This run uses the IHP SG13G2 PDK with a modified .lib file. The gates' delay, capacitance and power values were changed, so the results differ from those of the original IHP SG13G2. The other PDK files (.lef, .gds, wire RC) are unchanged.

File: src/rtl/uart_tx_ctrl_if.sv
// Handshake and tx_mux-facing signal bundle for the UART transmit sequencer.
// The master side is the byte source (and any observer of the mux controls).
// The slave side is the sequencer itself.
interface uart_tx_ctrl_if #(
    parameter int unsigned DATA_WIDTH = 8
);
    logic                  tx_start;
    logic [DATA_WIDTH-1:0] tx_data;
    logic                  tx_ready;
    logic                  busy;
    logic                  tx_done;
    logic [1:0]            select;
    logic                  data_bit;
    logic                  parity_bit;

    modport master (
        output tx_start,
        output tx_data,
        input  tx_ready,
        input  busy,
        input  tx_done,
        input  select,
        input  data_bit,
        input  parity_bit
    );

    modport slave (
        input  tx_start,
        input  tx_data,
        output tx_ready,
        output busy,
        output tx_done,
        output select,
        output data_bit,
        output parity_bit
    );
endinterface

File: src/rtl/uart_tx_ctrl.sv
// UART transmit sequencer: accepts a parallel word over a ready/start
// handshake and steps tx_mux through start, data (LSB first), optional
// parity and stop bit periods, each CLKS_PER_BIT clocks long.
// tx_mux select encoding: 00 start, 01 data, 10 parity, 11 stop/idle.
module uart_tx_ctrl #(
    parameter int unsigned DATA_WIDTH   = 8,
    parameter int unsigned CLKS_PER_BIT = 16,
    parameter int unsigned PARITY_EN    = 1,
    parameter int unsigned PARITY_ODD   = 0
) (
    input logic           clk,
    input logic           rst_n,
    uart_tx_ctrl_if.slave bus
);

    localparam int unsigned CNT_W = (CLKS_PER_BIT > 1) ? $clog2(CLKS_PER_BIT) : 1;
    localparam int unsigned IDX_W = (DATA_WIDTH > 1) ? $clog2(DATA_WIDTH) : 1;

    localparam logic [1:0] SEL_START  = 2'b00;
    localparam logic [1:0] SEL_DATA   = 2'b01;
    localparam logic [1:0] SEL_PARITY = 2'b10;
    localparam logic [1:0] SEL_STOP   = 2'b11;

    typedef enum logic [2:0] {
        IDLE,
        START,
        DATA,
        PARITY,
        STOP
    } state_t;

    state_t                state_q;
    state_t                state_d;
    logic [CNT_W-1:0]      baud_cnt;
    logic [IDX_W-1:0]      bit_idx;
    logic [DATA_WIDTH-1:0] shift_reg;
    logic                  parity_q;
    logic                  done_q;
    logic                  ready_q;
    logic                  busy_q;
    logic [1:0]            select_q;
    logic [1:0]            select_d;
    logic                  bit_end;
    logic                  accept;
    logic                  last_bit;

    assign bit_end  = (baud_cnt == CNT_W'(CLKS_PER_BIT - 1));
    assign accept   = (state_q == IDLE) && bus.tx_start;
    assign last_bit = (bit_idx == IDX_W'(DATA_WIDTH - 1));

    // State register.
    always_ff @(posedge clk or negedge rst_n) begin
        if (!rst_n) begin
            state_q <= IDLE;
        end else begin
            state_q <= state_d;
        end
    end

    // Next-state sequencing and the mux select for the state being entered.
    always_comb begin
        state_d  = state_q;
        select_d = SEL_STOP;
        case (state_q)
            IDLE:    if (bus.tx_start) state_d = START;
            START:   if (bit_end) state_d = DATA;
            DATA:    if (bit_end && last_bit) state_d = (PARITY_EN != 0) ? PARITY : STOP;
            PARITY:  if (bit_end) state_d = STOP;
            STOP:    if (bit_end) state_d = IDLE;
            default: state_d = IDLE;
        endcase
        case (state_d)
            START:   select_d = SEL_START;
            DATA:    select_d = SEL_DATA;
            PARITY:  select_d = SEL_PARITY;
            default: select_d = SEL_STOP;
        endcase
    end

    // Output registers, loaded from the next state so they line up with state_q.
    always_ff @(posedge clk or negedge rst_n) begin
        if (!rst_n) begin
            select_q <= SEL_STOP;
            ready_q  <= 1'b1;
            busy_q   <= 1'b0;
            done_q   <= 1'b0;
        end else begin
            select_q <= select_d;
            ready_q  <= (state_d == IDLE);
            busy_q   <= (state_d != IDLE);
            done_q   <= (state_q == STOP) && bit_end;
        end
    end

    // Baud timing, bit index, data shifter and parity capture.
    always_ff @(posedge clk or negedge rst_n) begin
        if (!rst_n) begin
            baud_cnt  <= '0;
            bit_idx   <= '0;
            shift_reg <= '0;
            parity_q  <= 1'b0;
        end else if (accept) begin
            baud_cnt  <= '0;
            bit_idx   <= '0;
            shift_reg <= bus.tx_data;
            parity_q  <= (^bus.tx_data) ^ PARITY_ODD[0];
        end else if (state_q != IDLE) begin
            if (bit_end) begin
                baud_cnt <= '0;
                if (state_q == DATA) begin
                    shift_reg <= shift_reg >> 1;
                    bit_idx   <= bit_idx + 1'b1;
                end
            end else begin
                baud_cnt <= baud_cnt + 1'b1;
            end
        end
    end

    assign bus.select     = select_q;
    assign bus.tx_ready   = ready_q;
    assign bus.busy       = busy_q;
    assign bus.tx_done    = done_q;
    assign bus.data_bit   = shift_reg[0];
    assign bus.parity_bit = parity_q;

endmodule

File: src/flat_wrapper.sv
// flat-port wrapper written by rule: the top's interface ports become plain ports
module uart_tx_ctrl_flat 
#(
    parameter int unsigned DATA_WIDTH   = 8,
    parameter int unsigned CLKS_PER_BIT = 16,
    parameter int unsigned PARITY_EN    = 1,
    parameter int unsigned PARITY_ODD   = 0
)
  (clk, rst_n, bus_tx_start, bus_tx_data, bus_tx_ready, bus_busy, bus_tx_done, bus_select, bus_data_bit, bus_parity_bit);
  uart_tx_ctrl_if #(.DATA_WIDTH(DATA_WIDTH)) bus_i ();
  input logic clk;
  input logic rst_n;
  input wire logic [$bits(bus_i.tx_start)-1:0] bus_tx_start;
  input wire logic [$bits(bus_i.tx_data)-1:0] bus_tx_data;
  output wire logic [$bits(bus_i.tx_ready)-1:0] bus_tx_ready;
  output wire logic [$bits(bus_i.busy)-1:0] bus_busy;
  output wire logic [$bits(bus_i.tx_done)-1:0] bus_tx_done;
  output wire logic [$bits(bus_i.select)-1:0] bus_select;
  output wire logic [$bits(bus_i.data_bit)-1:0] bus_data_bit;
  output wire logic [$bits(bus_i.parity_bit)-1:0] bus_parity_bit;
  assign bus_i.tx_start = bus_tx_start;
  assign bus_i.tx_data = bus_tx_data;
  assign bus_tx_ready = bus_i.tx_ready;
  assign bus_busy = bus_i.busy;
  assign bus_tx_done = bus_i.tx_done;
  assign bus_select = bus_i.select;
  assign bus_data_bit = bus_i.data_bit;
  assign bus_parity_bit = bus_i.parity_bit;
  uart_tx_ctrl #(.DATA_WIDTH(DATA_WIDTH), .CLKS_PER_BIT(CLKS_PER_BIT), .PARITY_EN(PARITY_EN), .PARITY_ODD(PARITY_ODD)) u_core (.clk(clk), .rst_n(rst_n), .bus(bus_i));
endmodule
File: config.mk
export PLATFORM = ihp-sg13g2
export DESIGN_NAME = uart_tx_ctrl_flat
export DESIGN_NICKNAME = d
export VERILOG_FILES = /design/src/rtl/uart_tx_ctrl_if.sv /design/src/rtl/uart_tx_ctrl.sv /design/src/flat_wrapper.sv
export SDC_FILE = /design/constraint.sdc
export NUM_CORES = 1
export LEC_CHECK = 0
export BUFFER_PORTS_ARGS = -buffer_cell sg13g2_buf_2
export CAP_MARGIN = 15
export CORE_MARGIN = 20
export CORE_UTILIZATION = 45
export DETAILED_ROUTE_END_ITERATION = 12
export LIB_FILES = /design/modified/sg13g2_stdcell_typ_1p20V_25C.lib
export PLACE_DENSITY = 0.72
export SKIP_CTS_REPAIR_TIMING = 1
export SLEW_MARGIN = 30
export SYNTH_ARGS = -nofsm -noshare
export SYNTH_HDL_FRONTEND = slang
export SYNTH_SLANG_ARGS = --single-unit
File: constraint.sdc
create_clock -name clk -period 1.8 [get_ports clk]
set_input_delay 0.18 -clock clk [delete_from_list [all_inputs] [get_ports clk]]
set_output_delay 0.18 -clock clk [all_outputs]
set_load 0.01 [all_outputs]
File: ihp-sg13g2_excerpts/config.mk
# Some lines of ihp-sg13g2/config.mk
# A value set with ?= is a default, which the design's own settings replace.
export DONT_USE_CELLS += \
sg13g2_lgcp_1 \
sg13g2_sighold \
sg13g2_slgcp_1 \
sg13g2_dfrbp_2
export IO_PLACER_V ?= Metal2
export IO_PLACER_H ?= Metal3
export CORE_MARGIN ?= 17.5
export PLACE_DENSITY ?= 0.65
export MIN_ROUTING_LAYER    ?= Metal2
export MAX_ROUTING_LAYER    ?= Metal5
File: ihp-sg13g2_excerpts/tech.lef
# Some lines of ihp-sg13g2/lef/sg13g2_tech.lef
LAYER Metal2
  TYPE ROUTING ;
  DIRECTION VERTICAL ;
  PITCH 0.48 ;
  WIDTH 0.20 ;
END Metal2
LAYER Metal3
  TYPE ROUTING ;
  DIRECTION HORIZONTAL ;
  PITCH 0.42 ;
  WIDTH 0.20 ;
END Metal3
LAYER Metal4
  TYPE ROUTING ;
  DIRECTION VERTICAL ;
  PITCH 0.48 ;
  WIDTH 0.20 ;
END Metal4
LAYER Metal5
  TYPE ROUTING ;
  DIRECTION HORIZONTAL ;
  PITCH 0.42 ;
  WIDTH 0.20 ;
END Metal5
# Some lines of ihp-sg13g2/lef/sg13g2_stdcell.lef
SITE CoreSite
  CLASS CORE ;
  SIZE 0.48 BY 3.78 ;
END CoreSite
File: ihp-sg13g2_excerpts/setRC.tcl
# Some lines of ihp-sg13g2/setRC.tcl
# Resistance in kohm and capacitance in pF, per um of wire. Final timing uses extracted values instead.
set_layer_rc -layer Metal2 -resistance 2.53519E-03 -capacitance 1.69121E-04
set_layer_rc -layer Metal3 -resistance 1.54329E-03 -capacitance 1.82832E-04
set_layer_rc -layer Metal4 -resistance 6.31424E-04 -capacitance 1.66454E-04
set_layer_rc -layer Metal5 -resistance 6.84051E-04 -capacitance 8.57431E-05
set_wire_rc -signal -resistance 2.07259E-03 -capacitance 1.73072E-04
set_wire_rc -clock -resistance 2.48603E-03 -capacitance 1.44812E-04
File: ihp-sg13g2_excerpts/modified/cells.lib
/* modified .lib: these are not the original PDK's values */
/* Excerpt of the modified library that the flow read. Cells: for some kinds of gate, the type with
   the most total area after synthesis (run 1). Some cells of the worst setup path after synthesis
   (run 1) are included. Delay tables are given for some arcs of that path, cut to the rows and
   columns near its slews and loads. Of an arc's conditions, only those that set its delay on the
   path are kept. The other tables are samples, cut to their first index points. Everything else is
   left out. */
/* /design/modified/sg13g2_stdcell_typ_1p20V_25C.lib (modified) */
library (sg13g2_stdcell_typ_1p20V_25C) {
  delay_model : table_lookup;
  capacitive_load_unit (1,pf);
  leakage_power_unit : "1pW";
  time_unit : "1ns";
  voltage_unit : "1V";
  nom_voltage : 1.2;
  power_lut_template (POWER_7x7ds1) {
    variable_1 : input_transition_time;
    variable_2 : total_output_net_capacitance;
  }
  lu_table_template (TIMING_DELAY_7x7ds1) {
    variable_1 : input_net_transition;
    variable_2 : total_output_net_capacitance;
  }
  power_lut_template (passive_POWER_7x1ds1) {
    variable_1 : input_transition_time;
  }
  cell (sg13g2_a21oi_1) {
    area : 9.072;
    cell_leakage_power : 196.9;
    pin (Y) {
      direction : "output";
      function : "!((A1*A2)+B1)";
      timing () {
        related_pin : "A1";
        timing_sense : negative_unate;
        timing_type : combinational;
        cell_rise (TIMING_DELAY_7x7ds1) {
          index_1 ("0.0186, 0.0966");
          index_2 ("0.001, 0.0234, 0.039");
          values ( \
            "0.0464411, 0.176916, 0.266049", \
            "0.0719213, 0.20905, 0.298603" \
          );
        }
      }
    }
    pin (A1) {
      direction : "input";
      capacitance : 0.00334545;
    }
    pin (A2) {
      direction : "input";
      capacitance : 0.00338493;
    }
    pin (B1) {
      direction : "input";
      capacitance : 0.0031949;
    }
  }
  cell (sg13g2_and2_1) {
    area : 9.072;
    cell_leakage_power : 133.482;
    pin (X) {
      direction : "output";
      function : "(A*B)";
    }
    pin (A) {
      direction : "input";
      capacitance : 0.00274596;
    }
    pin (B) {
      direction : "input";
      capacitance : 0.00273901;
    }
  }
  cell (sg13g2_and4_1) {
    area : 14.5152;
    pin (X) {
      direction : "output";
      function : "(A*B*C*D)";
      timing () {
        related_pin : "C";
        timing_sense : positive_unate;
        timing_type : combinational;
        cell_rise (TIMING_DELAY_7x7ds1) {
          index_1 ("0.0186, 0.0966");
          index_2 ("0.001, 0.0234");
          values ( \
            "0.175023, 0.282371", \
            "0.211541, 0.319261" \
          );
        }
      }
    }
    pin (A) {
      direction : "input";
      capacitance : 0.00255935;
    }
    pin (B) {
      direction : "input";
      capacitance : 0.00269545;
    }
    pin (C) {
      direction : "input";
      capacitance : 0.00269049;
    }
    pin (D) {
      direction : "input";
      capacitance : 0.00269908;
    }
  }
  cell (sg13g2_buf_4) {
    area : 14.5152;
    cell_leakage_power : 414.945;
    pin (X) {
      direction : "output";
      function : "A";
      timing () {
        related_pin : "A";
        timing_sense : positive_unate;
        timing_type : combinational;
        cell_fall (TIMING_DELAY_7x7ds1) {
          index_1 ("0.0186, 0.0966, 0.174");
          index_2 ("0.001, 0.0936");
          values ( \
            "0.0774313, 0.157041", \
            "0.123808, 0.204668", \
            "0.154411, 0.237858" \
          );
        }
      }
    }
    pin (A) {
      direction : "input";
      capacitance : 0.00492386;
    }
  }
  cell (sg13g2_buf_8) {
    area : 23.5872;
    pin (X) {
      direction : "output";
      function : "A";
      timing () {
        related_pin : "A";
        timing_sense : positive_unate;
        timing_type : combinational;
        cell_rise (TIMING_DELAY_7x7ds1) {
          index_1 ("0.0186, 0.0966, 0.174");
          index_2 ("0.001, 0.1872");
          values ( \
            "0.0692793, 0.159602", \
            "0.116161, 0.207942", \
            "0.146662, 0.240877" \
          );
        }
      }
    }
    pin (A) {
      direction : "input";
      capacitance : 0.0113925;
    }
  }
  cell (sg13g2_dfrbpq_1) {
    area : 48.9888;
    cell_leakage_power : 571.778;
    pin (Q) {
      direction : "output";
      function : "IQ";
      timing () {
        related_pin : "CLK";
        timing_sense : non_unate;
        timing_type : rising_edge;
        cell_rise (TIMING_DELAY_7x7ds1) {
          index_1 ("0.0186, 0.0966");
          index_2 ("0.001, 0.0234");
          values ( \
            "0.139118, 0.197185", \
            "0.172556, 0.231135" \
          );
        }
      }
    }
    pin (CLK) {
      direction : "input";
      capacitance : 0.00412682;
      internal_power () {
        rise_power (passive_POWER_7x1ds1) {
          index_1 ("0.0186, 0.0966");
          values ( \
            "0.0199947, 0.0192955" \
          );
        }
      }
    }
    pin (D) {
      direction : "input";
      capacitance : 0.00211523;
    }
    pin (RESET_B) {
      direction : "input";
      capacitance : 0.00757912;
    }
    ff (IQ,IQN) {
      clear : "RESET_B'";
      clocked_on : "CLK";
      next_state : "D";
    }
  }
  cell (sg13g2_inv_1) {
    area : 5.4432;
    cell_leakage_power : 124.116;
    pin (Y) {
      direction : "output";
      function : "!(A)";
      timing () {
        related_pin : "A";
        timing_sense : negative_unate;
        timing_type : combinational;
        cell_rise (TIMING_DELAY_7x7ds1) {
          index_1 ("0.0186, 0.0966, 0.174");
          index_2 ("0.001, 0.0234");
          values ( \
            "0.0162461, 0.0670686", \
            "0.0314684, 0.100629", \
            "0.0390728, 0.127214" \
          );
        }
      }
    }
    pin (A) {
      direction : "input";
      capacitance : 0.00398576;
    }
  }
  cell (sg13g2_mux2_1) {
    area : 18.144;
    cell_leakage_power : 325.167;
    pin (X) {
      direction : "output";
      function : "(!S*A0)+(S*A1)";
      timing () {
        related_pin : "A1";
        timing_sense : positive_unate;
        timing_type : combinational;
        cell_fall (TIMING_DELAY_7x7ds1) {
          index_1 ("0.0186, 0.0966");
          index_2 ("0.001, 0.0234");
          values ( \
            "0.116392, 0.206122", \
            "0.15441, 0.245324" \
          );
        }
      }
      timing () {
        related_pin : "S";
        timing_sense : positive_unate;
        timing_type : combinational;
        when : "(!A0 * A1)";
        cell_fall (TIMING_DELAY_7x7ds1) {
          index_1 ("0.0186, 0.0966, 0.174");
          index_2 ("0.001, 0.0234");
          values ( \
            "0.129877, 0.208924", \
            "0.166464, 0.245784", \
            "0.192826, 0.27376" \
          );
        }
      }
      internal_power () {
        related_pin : "S";
        rise_power (POWER_7x7ds1) {
          index_1 ("0.0186, 0.0966, 0.174");
          index_2 ("0.001, 0.0234, 0.039");
          values ( \
            "0.0125259, 0.0130512, 0.0130891", \
            "0.0123999, 0.0128985, 0.0129791", \
            "0.0123568, 0.0127577, 0.0128427" \
          );
        }
      }
    }
    pin (A0) {
      direction : "input";
      capacitance : 0.00364252;
    }
    pin (A1) {
      direction : "input";
      capacitance : 0.00377884;
    }
    pin (S) {
      direction : "input";
      capacitance : 0.00661591;
    }
  }
  cell (sg13g2_nand3_1) {
    area : 9.072;
    cell_leakage_power : 91.544;
    pin (Y) {
      direction : "output";
      function : "!(A*B*C)";
      timing () {
        related_pin : "B";
        timing_sense : negative_unate;
        timing_type : combinational;
        cell_fall (TIMING_DELAY_7x7ds1) {
          index_1 ("0.0186, 0.0966, 0.174");
          index_2 ("0.001, 0.0234");
          values ( \
            "0.0655772, 0.232031", \
            "0.0975401, 0.27437", \
            "0.118617, 0.313172" \
          );
        }
      }
    }
    pin (A) {
      direction : "input";
      capacitance : 0.0037725;
    }
    pin (B) {
      direction : "input";
      capacitance : 0.00394243;
    }
    pin (C) {
      direction : "input";
      capacitance : 0.00390271;
    }
  }
  cell (sg13g2_nor2_1) {
    area : 7.2576;
    cell_leakage_power : 121.068;
    pin (Y) {
      direction : "output";
      function : "!(A+B)";
      timing () {
        related_pin : "A";
        timing_sense : negative_unate;
        timing_type : combinational;
        cell_rise (TIMING_DELAY_7x7ds1) {
          index_1 ("0.0186, 0.0966");
          index_2 ("0.001, 0.0234");
          values ( \
            "0.0381726, 0.157354", \
            "0.0597056, 0.185676" \
          );
        }
      }
    }
    pin (A) {
      direction : "input";
      capacitance : 0.0035576;
    }
    pin (B) {
      direction : "input";
      capacitance : 0.0034153;
    }
  }
  cell (sg13g2_o21ai_1) {
    area : 9.072;
    cell_leakage_power : 212.755;
    pin (Y) {
      direction : "output";
      function : "!((A1+A2)*B1)";
      timing () {
        related_pin : "A1";
        timing_sense : negative_unate;
        timing_type : combinational;
        cell_rise (TIMING_DELAY_7x7ds1) {
          index_1 ("0.0186, 0.0966");
          index_2 ("0.001, 0.0234");
          values ( \
            "0.0862255, 0.288479", \
            "0.122999, 0.330281" \
          );
        }
      }
    }
    pin (A1) {
      direction : "input";
      capacitance : 0.00364127;
    }
    pin (A2) {
      direction : "input";
      capacitance : 0.00360785;
    }
    pin (B1) {
      direction : "input";
      capacitance : 0.0034664;
    }
  }
  cell (sg13g2_or3_1) {
    area : 12.7008;
    cell_leakage_power : 197.515;
    pin (X) {
      direction : "output";
      function : "(A+B+C)";
      timing () {
        related_pin : "A";
        timing_sense : positive_unate;
        timing_type : combinational;
        cell_rise (TIMING_DELAY_7x7ds1) {
          index_1 ("0.0186, 0.0966");
          index_2 ("0.001, 0.0234, 0.039");
          values ( \
            "0.0561641, 0.115011, 0.153039", \
            "0.0917345, 0.150925, 0.188918" \
          );
        }
      }
    }
    pin (A) {
      direction : "input";
      capacitance : 0.00316496;
    }
    pin (B) {
      direction : "input";
      capacitance : 0.00308371;
    }
    pin (C) {
      direction : "input";
      capacitance : 0.00293176;
    }
  }
  cell (sg13g2_xnor2_1) {
    area : 14.5152;
    cell_leakage_power : 377.848;
    pin (Y) {
      direction : "output";
      function : "!(A^B)";
      timing () {
        related_pin : "A";
        timing_sense : non_unate;
        timing_type : combinational;
        cell_rise (TIMING_DELAY_7x7ds1) {
          index_1 ("0.0186, 0.0966, 0.174");
          index_2 ("0.001, 0.0234, 0.039");
          values ( \
            "0.0495005, 0.169638, 0.251476", \
            "0.0745634, 0.198911, 0.28108", \
            "0.090133, 0.224194, 0.307073" \
          );
        }
      }
      internal_power () {
        related_pin : "B";
        rise_power (POWER_7x7ds1) {
          index_1 ("0.0186, 0.0966");
          index_2 ("0.001, 0.0234");
          values ( \
            "0.012807, 0.0127538", \
            "0.0122641, 0.0125179" \
          );
        }
      }
    }
    pin (A) {
      direction : "input";
      capacitance : 0.00809538;
    }
    pin (B) {
      direction : "input";
      capacitance : 0.00732717;
    }
  }
}
Results with the modified .lib:
# Use of the excerpt's cells after synthesis (run 1)
# synth_cells_by_type
lib_cell,count,area_um2
dfrbpq_1,24,1175.7
mux2_1,14,254.0
xnor2_1,10,145.2
o21ai_1,9,81.6
nand3_1,5,45.4
a21oi_1,4,36.3
buf_4,2,29.0
nor2_1,4,29.0
and2_1,3,27.2
inv_1,5,27.2
buf_8,1,23.6
and4_1,1,14.5
or3_1,1,12.7
types not in the excerpt (13),21,225.0
total,104,2126.5

# Worst setup path after synthesis (run 1), arc by arc
# OpenSTA, ideal clock, no wires.
# synth_path_start
path_kind,reg2reg
launch_clk_at_ns,0.0000
# synth_path_arcs
lib_cell,pins,edge_in_out,input_transition_ns,fanout,load_pF,cell_delay_ns
dfrbpq_1,CLK->Q,rise->rise,0.0000,4,0.0192,0.1783
and4_1,C->X,rise->rise,0.0776,1,0.0116,0.2535
buf_8,A->X,rise->rise,0.0928,9,0.0333,0.1298
nand3_1,B->Y,rise->fall,0.0411,1,0.0047,0.1029
buf_4,A->X,fall->fall,0.0968,10,0.0569,0.1727
mux2_1,S->X,fall->fall,0.0726,1,0.0037,0.1648
mux2_1,A1->X,fall->fall,0.0454,1,0.0021,0.1340
# synth_path_end
arrival_time_ns,1.1361
required_time_ns,1.6888
slack_ns,0.5527

Results with the modified .lib:
==> impl_metrics.csv, run 1 <==
group,metric,value,unit
run_status,status,"complete, no violations",
floorplanning,rows,17,
timing,timing.final.crit_share,0.799,
logic_synthesis,synth-seq-cells,24,
logic_synthesis,avgSynthCellArea,20.4,um2
min_path,min_to,"u_core.shift_reg[7]$_DFFE_PN0P_",
worst_setup_path,cpMaxStageDelayCell,"buf_1",
timing,final_hold_viol_count,0,
worst_setup_path,crit_type,"reg2reg",
worst_setup_path,crit_start,"u_core.baud_cnt[2]$_DFFE_PN0P_",
timing,report.final.setup_viol,0,
layout,nNetsFinal,142,
timing,max_freq,695,MHz
place,hpwl,2380,um
logic_synthesis,yosysTopAreaCell,"dfrbpq_1",
route,vias,776,
clocking,numCtsBuffers,5,
timing,worst-slew-pin-transition,0.370,ns
floorplanning,floorplan.die.height,109,um
min_path,hp-class,"in2reg",
layout,n_fill_cell,253,
worst_setup_path,cp.required,1.98,ns
layout,largest_register_ffs,8,
clocking,clk_pin_slew,0.10,ns
logic_synthesis,synth-xor-area-share,0.0819,
clocking,insertion_delay,0.28,ns
logic_synthesis,synth_compound_area_frac,0.0683,
global_route,grt_max_degree,9,
worst_setup_path,critPathBufInv,1,
logic_synthesis,mappedNetlistArea,2130,um2
floorplanning,ios,18,
layout,drive_above_1_share,0.186,
route,drt-total-wl,3090,um
worst_setup_path,path_cells,"and4_1 > nand3_1 > buf_1 > mux2_1 > mux2_1",
logic_synthesis,synthCells,104,
timing,drv_fanout,0,
pwr,p_per_area,636,nW/um2
layout,diodes,0,
logic_synthesis,netlist.area_leader.share,0.553,
pwr,ir_worst_vdd,13.9,mV
worst_setup_path,r2r-end,"u_core.shift_reg[2]$_DFFE_PN0P_",
pwr,leakagePower,220,nW
route,drt_iter0_markers,40,
logic_synthesis,yosys.area_share.simple,0.136,
clocking,clock_sinks,24,
floorplanning,dieArea,11800,um2
logic_synthesis,synth_cell_types,26,
worst_setup_path,reg2reg_depth,5,
logic_synthesis,synthesis.nets,115,
flow_run,maxCapViolations,0,
worst_setup_path,cp_slowest_stage_delay,0.31,ns
clocking,cts_root_buffer,"buf_2",
timing,post-route-min-period,1.44,ns
floorplanning,core,4380,um2
worst_setup_path,worstPathArrival,1.62,ns
worst_setup_path,rrSetupSlack,0.36,ns
worst_setup_path,crit_path_start_kind,"flip-flop",
timing,report.final.slew_viol_count,0,
worst_setup_path,crit_path_frequent_cell,"mux2_1",
min_path,worstHoldStart,"bus_tx_data[7]",
global_route,grt_overflow_total,0,
floorplanning,die_w,109,um
global_route,antenna_found_initial,0,
floorplanning,taps,0,
route,antenna_left,0,
route,vias_per_cell,6.02,
logic_synthesis,post_synth_mux_area_share,0.119,
logic_synthesis,synth_common_cells,"dfrbpq_1, mux2_1, xnor2_1",
worst_setup_path,r2r_start,"u_core.baud_cnt[2]$_DFFE_PN0P_",
global_route,track_usage,0.0379,
worst_setup_path,crit_path_end_kind,"flip-flop",
logic_synthesis,ys.flop_type,"dfrbpq_1",
route,routedWlPerCell,23.9,um
global_route,grt_pass1_wl,4930,um
timing,rsz0062_at_grt,"no",
timing,skew,0.0107,ns
logic_synthesis,yosys_warnings,1,
place,place_congestion,0.486,
route,dr.pass1.iters,4,
timing,hold_ws,0.108,ns
logic_synthesis,ys_seq_area_frac,0.553,
clocking,htree_levels,2,
route,drc,0,
logic_synthesis,synth_most_common_cell,"dfrbpq_1",
timing,tns,0,ns
global_route,grt_pass1_vias,823,
clocking,cts_tree,"done",
logic_synthesis,synth_area_leaders,"dfrbpq_1, mux2_1, xnor2_1",
worst_setup_path,cp_max_fo,8,
floorplanning,initial_utilization,0.486,
worst_setup_path,path_delay_family,"simple AND/OR/NAND/NOR gates",
clocking,clk_path_buf_depth,2,
logic_synthesis,synth_comb_area_leader,"simple AND/OR/NAND/NOR gates",
place,portBuffers,17,
min_path,holdPathStages,3,
layout,syn2layout_area_growth,8.87,%
timing,slew-limit-headroom,0.852,
## through the flow
| step | util | cells | area, um2 | power [mW] | setup WS [ns] |
|---|---|---|---|---|---|
| 6_report | 0.529 | 129 | 2320 | 1.47 | 0.362 |
| 5_1_grt | 0.529 | 129 | 2320 | 1.50 | 0.299 |
| 4_1_cts | 0.529 | 129 | 2320 | 1.48 | 0.354 |
| 3_5_place_dp | 0.518 | 124 | 2270 | 1.31 | 0.372 |
| 3_3_place_gp | 0.518 | 124 | 2270 | 1.31 | 0.425 |
| 2_1_floorplan | - | 104 | 2130 | 1.29 | 0.553 |
## cell type report
class / instances / area (um2) / share of cell area
flip-flops and latches: 24 / 1180 / 0.508
multi-input cells: 71 / 862 / 0.372
repair buffers: 24 / 205 / 0.0886
clock buffers: 5 / 45.4 / 0.0196
inverters: 5 / 27.2 / 0.0118
## kinds of logic after synthesis
kind of cell / count (synthesis)
compound gates: 15
xor+xnor: 12
buf+inv: 9
flops: 24
mux: 14
simple gates: 30
## worst reg2reg max path: cells and delay by family (launching register included)
kind	cells	stage delay (ns)
buffers and inverters	1	0.31
flip-flops	1	0.23
multiplexers	2	0.37
AND/OR/NAND/NOR	2	0.44
## placed cells by master (no fill, tap or decap), drive strengths merged, types with 3 or more instances in the layout
cell type,n
buf,29
dfrbpq,24
mux2,14
xnor2,10
o21ai,9
nand2,6
nand3,5
inv,5
a21oi,4
nor2,4
and2,3
## worst max path at each step
stage / to / slack, ns / depth (start not counted)
after global placement: u_core.shift_reg[2]$_DFFE_PN0P_ / 0.43 / 5
after CTS: u_core.shift_reg[2]$_DFFE_PN0P_ / 0.35 / 5
after floorplan: u_core.shift_reg[0]$_DFFE_PN0P_ / 0.55 / 6
final: u_core.shift_reg[2]$_DFFE_PN0P_ / 0.36 / 5
after global routing: u_core.shift_reg[6]$_DFFE_PN0P_ / 0.30 / 5
after detailed placement: u_core.shift_reg[6]$_DFFE_PN0P_ / 0.37 / 5
## per-layer routing
layer / share of wire / vias to the layer above / wire length [um] / global-route usage
Metal1: - / 431 / - / -
Metal4: 0.0019 / 0 / 6 / 0
Metal5: 0 / - / 0 / 0
Metal3: 0.41 / 4 / 1260 / 0.0562
Metal2: 0.59 / 341 / 1820 / 0.101
## report_power, final
part	internal [mW]	switching [mW]
sequential	1.24	0
clock	0.0610	0.131
combinational	0.0213	0.0224
total	1.32	0.154
Power figures use the tool's default switching activity.
==> run 2: changes to the inputs <==
--- a/config.mk
+++ b/config.mk
@@ -11,7 +11,7 @@
 export CORE_UTILIZATION = 45
 export DETAILED_ROUTE_END_ITERATION = 12
 export LIB_FILES = /design/modified/sg13g2_stdcell_typ_1p20V_25C.lib
-export PLACE_DENSITY = 0.72
+export PLACE_DENSITY = 0.74
 export SKIP_CTS_REPAIR_TIMING = 1
 export SLEW_MARGIN = 30
 export SYNTH_ARGS = -nofsm -noshare
==> constraint.sdc (replaced) <==
create_clock -name clk -period 1.3 [get_ports clk]
set_input_delay 0.13 -clock clk [delete_from_list [all_inputs] [get_ports clk]]
set_output_delay 0.13 -clock clk [all_outputs]
set_load 0.01 [all_outputs]
Results with the modified .lib:
==> run 2 against run 1 <==
Setup slack got worse by 0.30 ns. Count of clock-buffer cells in the layout is the same. Fmax up 16%. Register-to-register slack worse by 0.30 ns. Sequential power rose by 38%. Utilization grew 1.6 points. Critical path depth did not move. Clock power is 39% higher. Clock skew shrank 0.0014 ns.
==> impl_metrics.csv, run 2 (synthesis gave the netlist of run 1 again) <==
group,metric,value,unit
timing,worst-slew-pin-transition,0.235,ns
route,drc,0,
timing,max_freq,806,MHz
pwr,leakagePower,217,nW
clocking,clk_path_buf_depth,2,
global_route,metal2_usage,0.111,
timing,hold_ws,0.0620,ns
global_route,grt_overflow_total,0,
worst_setup_path,crit_start,"u_core.baud_cnt[3]$_DFFE_PN0P_",
timing,report.final.slew_viol_count,0,
run_status,status,"complete, no violations",
clocking,clock_sinks,24,
layout,finalInstanceArea,2390,um2
timing,rsz0062_at_grt,"no",
route,vias,826,
route,antenna_left,0,
clocking,numCtsBuffers,5,
global_route,grt_max_degree,9,
layout,largest_register_ffs,8,
pwr,power.total,2.04,mW
global_route,top_usage_layer,"Metal2",
global_route,grt_pass1_vias,862,
place,place_congestion,0.493,
global_route,metal4_usage,0.00161,
floorplanning,ios,18,
layout,most-common-layout-cells,"buf_2, dfrbpq_1, mux2_1",
floorplanning,taps,0,
floorplanning,initial_utilization,0.486,
worst_setup_path,crit_path_end_kind,"flip-flop",
route,dr.pass1.iters,4,
layout,drive_above_1_share,0.204,
timing,skew,0.00923,ns
clocking,insertion_delay,0.29,ns
min_path,hp-class,"in2reg",
layout,diodes,0,
pwr,p_per_area,856,nW/um2
place,dp_slack,0.0807,ns
timing,post-route-min-period,1.24,ns
route,routedWlPerCell,22.6,um
worst_setup_path,cp.required,1.49,ns
timing,tns,0,ns
clocking,clk_pin_slew,0.11,ns
clocking,cts_tree,"done",
timing,report.final.setup_viol,0,
layout,nNetsFinal,150,
place,placed_cell_area,2340,um2
floorplanning,rows,17,
flow_run,maxCapViolations,0,
route,vias_per_cell,6.03,
layout,final_common_cell,"buf_2",
worst_setup_path,crit_path_start_kind,"flip-flop",
floorplanning,die_w,109,um
route,drt_iter0_markers,52,
timing,timing.final.crit_share,0.954,
floorplanning,floorplan.die.height,109,um
clocking,cts_root_buffer,"buf_2",
place,portBuffers,17,
floorplanning,core,4380,um2
timing,drv_fanout,0,
timing,final_hold_viol_count,0,
global_route,antenna_found_initial,0,
worst_setup_path,crit_type,"reg2reg",
pwr,ir_worst_vdd,3.63,mV
global_route,grt_util_metal3,0.0538,
worst_setup_path,cp_max_fo,8,
timing,slew-limit-headroom,0.906,
worst_setup_path,r2r_start,"u_core.baud_cnt[3]$_DFFE_PN0P_",
global_route,track_usage,0.0396,
worst_setup_path,worstPathArrival,1.43,ns
global_route,grt_pass1_wl,5210,um
place,hpwl,2450,um
layout,syn2layout_area_growth,12.2,%
min_path,worstHoldStart,"bus_tx_data[7]",
clocking,htree_levels,2,
floorplanning,dieArea,11800,um2
route,drt-total-wl,3090,um
timing,setup_ws,0.0597,ns
run 2: cell types whose count changed in the layout (fill, tap and decap cells not counted):
cell / before / now
buf_4: 0 / 1
buf_1: 7 / 11
buf_2: 22 / 25
run 2: per-stage QoR:
stage               std cells   util
finish                    137  0.545
global route              137  0.545
CTS                       137  0.545
detailed placement        132  0.534
global placement          132  0.534
floorplan                 104      -
run 2: metal layers:
| metal | routed length (um) | vias to the layer above |
|---|---|---|
| Metal4 | 99 | 0 |
| Metal2 | 1800 | 365 |
| Metal1 | - | 442 |
| Metal5 | 0 | - |
| Metal3 | 1200 | 19 |
run 2: where the power goes:
group	switching [mW]	internal (mW)	total [mW]
Clock	0.184	0.0844	0.269
Sequential	0	1.71	1.71
Combinational	0.0311	0.0307	0.0618
Total	0.216	1.83	2.04
run 2: final timing paths:
check | end | slack [ns] | cells after the start
max | u_core.shift_reg[4]$_DFFE_PN0P_ | 0.06 | 5
min | u_core.shift_reg[7]$_DFFE_PN0P_ | 0.06 | 3
max reg2reg | u_core.shift_reg[4]$_DFFE_PN0P_ | 0.06 | 5
min reg2reg | u_core.bus.parity_bit$_DFFE_PN0P_ | 0.31 | 2
max in group asynchronous | u_core.state_q[2]$_DFF_PN0_ | 0.86 | 2
min in group asynchronous | u_core.bus.busy$_DFF_PN0_ | 0.13 | 1
run 2: cell type report:
| type | instances | area [um2] |
|---|---|---|
| Fill cell | 239 | 1990 |
| Sequential cell | 24 | 1180 |
| Multi-Input combinational cell | 71 | 862 |
| Timing Repair Buffer | 32 | 276 |
| Clock buffer | 5 | 45.4 |
| Inverter | 5 | 27.2 |
run 2: critical path: stages, from the launching register on:
cell      delay, ns
dfrbpq_1       0.22
and4_1         0.24
nand3_1        0.17
buf_4          0.20
mux2_1         0.17
mux2_1         0.15
==> run 3: changes to the inputs <==
--- a/config.mk
+++ b/config.mk
@@ -7,8 +7,8 @@
 export LEC_CHECK = 0
 export BUFFER_PORTS_ARGS = -buffer_cell sg13g2_buf_2
 export CAP_MARGIN = 15
-export CORE_MARGIN = 20
 export CORE_UTILIZATION = 45
+export CTS_CLUSTER_SIZE = 7
 export DETAILED_ROUTE_END_ITERATION = 12
 export LIB_FILES = /design/modified/sg13g2_stdcell_typ_1p20V_25C.lib
 export PLACE_DENSITY = 0.74
Results with the modified .lib:
==> run 3 against run 2 <==
Fmax up 0.51%. Global-route usage up 0.69 points. Final cell count down 0.73%. Via count down 3.9%. Utilization down 0.12 points. Critical endpoint is now u_core.shift_reg[3]$_DFFE_PN0P_. Highest routed layer unchanged.
==> impl_metrics.csv, run 3 (synthesis gave the netlist of run 1 again) <==
group,metric,value,unit
floorplanning,core,4380,um2
layout,diodes,0,
global_route,track_usage,0.0465,
place,portBuffers,17,
floorplanning,dieArea,10800,um2
clocking,cts_tree,"done",
layout,finish.utilization,0.543,
global_route,grt_pass1_wl,5350,um
worst_setup_path,worstPathArrival,1.43,ns
timing,post-route-min-period,1.23,ns
route,drc,0,
worst_setup_path,crit_path_end_kind,"flip-flop",
timing,hold_ws,0.0457,ns
route,antenna_left,0,
timing,drv_fanout,0,
timing,max_freq,810,MHz
route,routedWlPerCell,23.8,um
floorplanning,floorplan.die.height,104,um
clocking,clk_pin_slew,0.11,ns
worst_setup_path,cp_slowest_stage_delay,0.25,ns
worst_setup_path,crit_path_start_kind,"flip-flop",
layout,syn2layout_area_growth,11.9,%
clocking,clock_sinks,24,
route,drt_iter0_markers,55,
timing,report.final.slew_viol_count,0,
timing,final_hold_viol_count,0,
run_status,status,"complete, no violations",
layout,drive_above_1_share,0.213,
layout,final_common_cell,"buf_2",
pwr,p_per_area,859,nW/um2
pwr,ir_worst_vdd,5.50,mV
worst_setup_path,crit_path_frequent_cell,"mux2_1",
timing,report.final.setup_viol,0,
global_route,grt_pass1_vias,845,
worst_setup_path,crit_type,"reg2reg",
flow_run,maxCapViolations,0,
clocking,numCtsBuffers,5,
timing,rsz0062_at_grt,"no",
floorplanning,ios,18,
route,dr.pass1.iters,4,
layout,nNetsFinal,149,
floorplanning,rows,17,
global_route,grt_max_degree,9,
route,vias_per_cell,5.84,
min_path,hp-class,"in2reg",
worst_setup_path,cp_max_fo,8,
global_route,grt_overflow_total,0,
worst_setup_path,critPathBufInv,1,
timing,skew,0.0119,ns
worst_setup_path,cpMaxStageDelayCell,"and4_1",
pwr,leakagePower,219,nW
route,drt-total-wl,3240,um
clocking,insertion_delay,0.29,ns
floorplanning,initial_utilization,0.486,
clocking,cts_root_buffer,"buf_2",
timing,timing.final.crit_share,0.949,
clocking,htree_levels,2,
clocking,clk_path_buf_depth,2,
place,place_congestion,0.470,
timing,slew-limit-headroom,0.919,
floorplanning,taps,0,
layout,largest_register_ffs,8,
timing,worst-slew-pin-transition,0.204,ns
layout,most-common-layout-cells,"buf_2, dfrbpq_1, mux2_1",
floorplanning,die_w,104,um
worst_setup_path,path_cells,"and4_1 > nand3_1 > buf_4 > mux2_1 > mux2_1",
worst_setup_path,cp.required,1.50,ns
global_route,antenna_found_initial,0,
place,hpwl,2560,um
worst_setup_path,path_delay_family,"simple AND/OR/NAND/NOR gates",
route,vias,794,
==> run 3: cell types whose count changed in the layout (fill, tap and decap cells not counted), sizes merged <==
cell,previous run,this run
buf,37,36
==> run 3: layout make-up <==
class                           instances  area (um2)
Timing Repair Buffer                   31         270
Fill cell                             238        2000
Sequential cell                        24        1180
Multi-Input combinational cell         71         862
Inverter                                5        27.2
Clock buffer                            5        45.4
==> run 3: stage by stage <==
stage	instances	TNS [ns]	setup WS, ns	total power [mW]	area [um2]
final	136	0	0.0660	2.05	2380
after global routing	136	0	0.00837	2.08	2380
after CTS	136	-0.000116	-0.000116	2.05	2370
after detailed placement	131	0	0.0357	1.82	2330
after global placement	131	0	0.0780	1.81	2330
after floorplan	104	0	0.0527	1.78	2130
==> run 3: power by group <==
part / switching, mW / internal [mW]
clock network: 0.187 / 0.0846
logic: 0.0327 / 0.0302
registers: 0 / 1.71
total: 0.220 / 1.83
==> run 3: worst paths after layout <==
check | to | slack (ns) | depth (start not counted) | from
worst max-delay path | u_core.shift_reg[3]$_DFFE_PN0P_ | 0.07 | 5 | u_core.baud_cnt[3]$_DFFE_PN0P_
worst min-delay path | u_core.shift_reg[7]$_DFFE_PN0P_ | 0.05 | 3 | bus_tx_data[7]
worst max register to register | u_core.shift_reg[3]$_DFFE_PN0P_ | 0.07 | 5 | u_core.baud_cnt[3]$_DFFE_PN0P_
worst min register to register | u_core.bus.parity_bit$_DFFE_PN0P_ | 0.32 | 2 | u_core.bus.parity_bit$_DFFE_PN0P_
max in group asynchronous | u_core.bus.tx_ready$_DFF_PN1_ | 0.83 | 2 | rst_n
min in group asynchronous | u_core.bus.parity_bit$_DFFE_PN0P_ | 0.14 | 1 | rst_n
==> run 3: tightest hold or removal path, delay by kind of cell <==
family,cells,cell delay [ns]
buffers and inverters,2,0.11
AOI/OAI and AO/OA,1,0.07
==> run 3: layer usage <==
metal	vias to the layer above	global-route usage	routed length, um
Metal2	343	0.129	1970
Metal4	0	0	20
Metal5	-	0	0
Metal1	441	-	-
Metal3	10	0.0656	1240
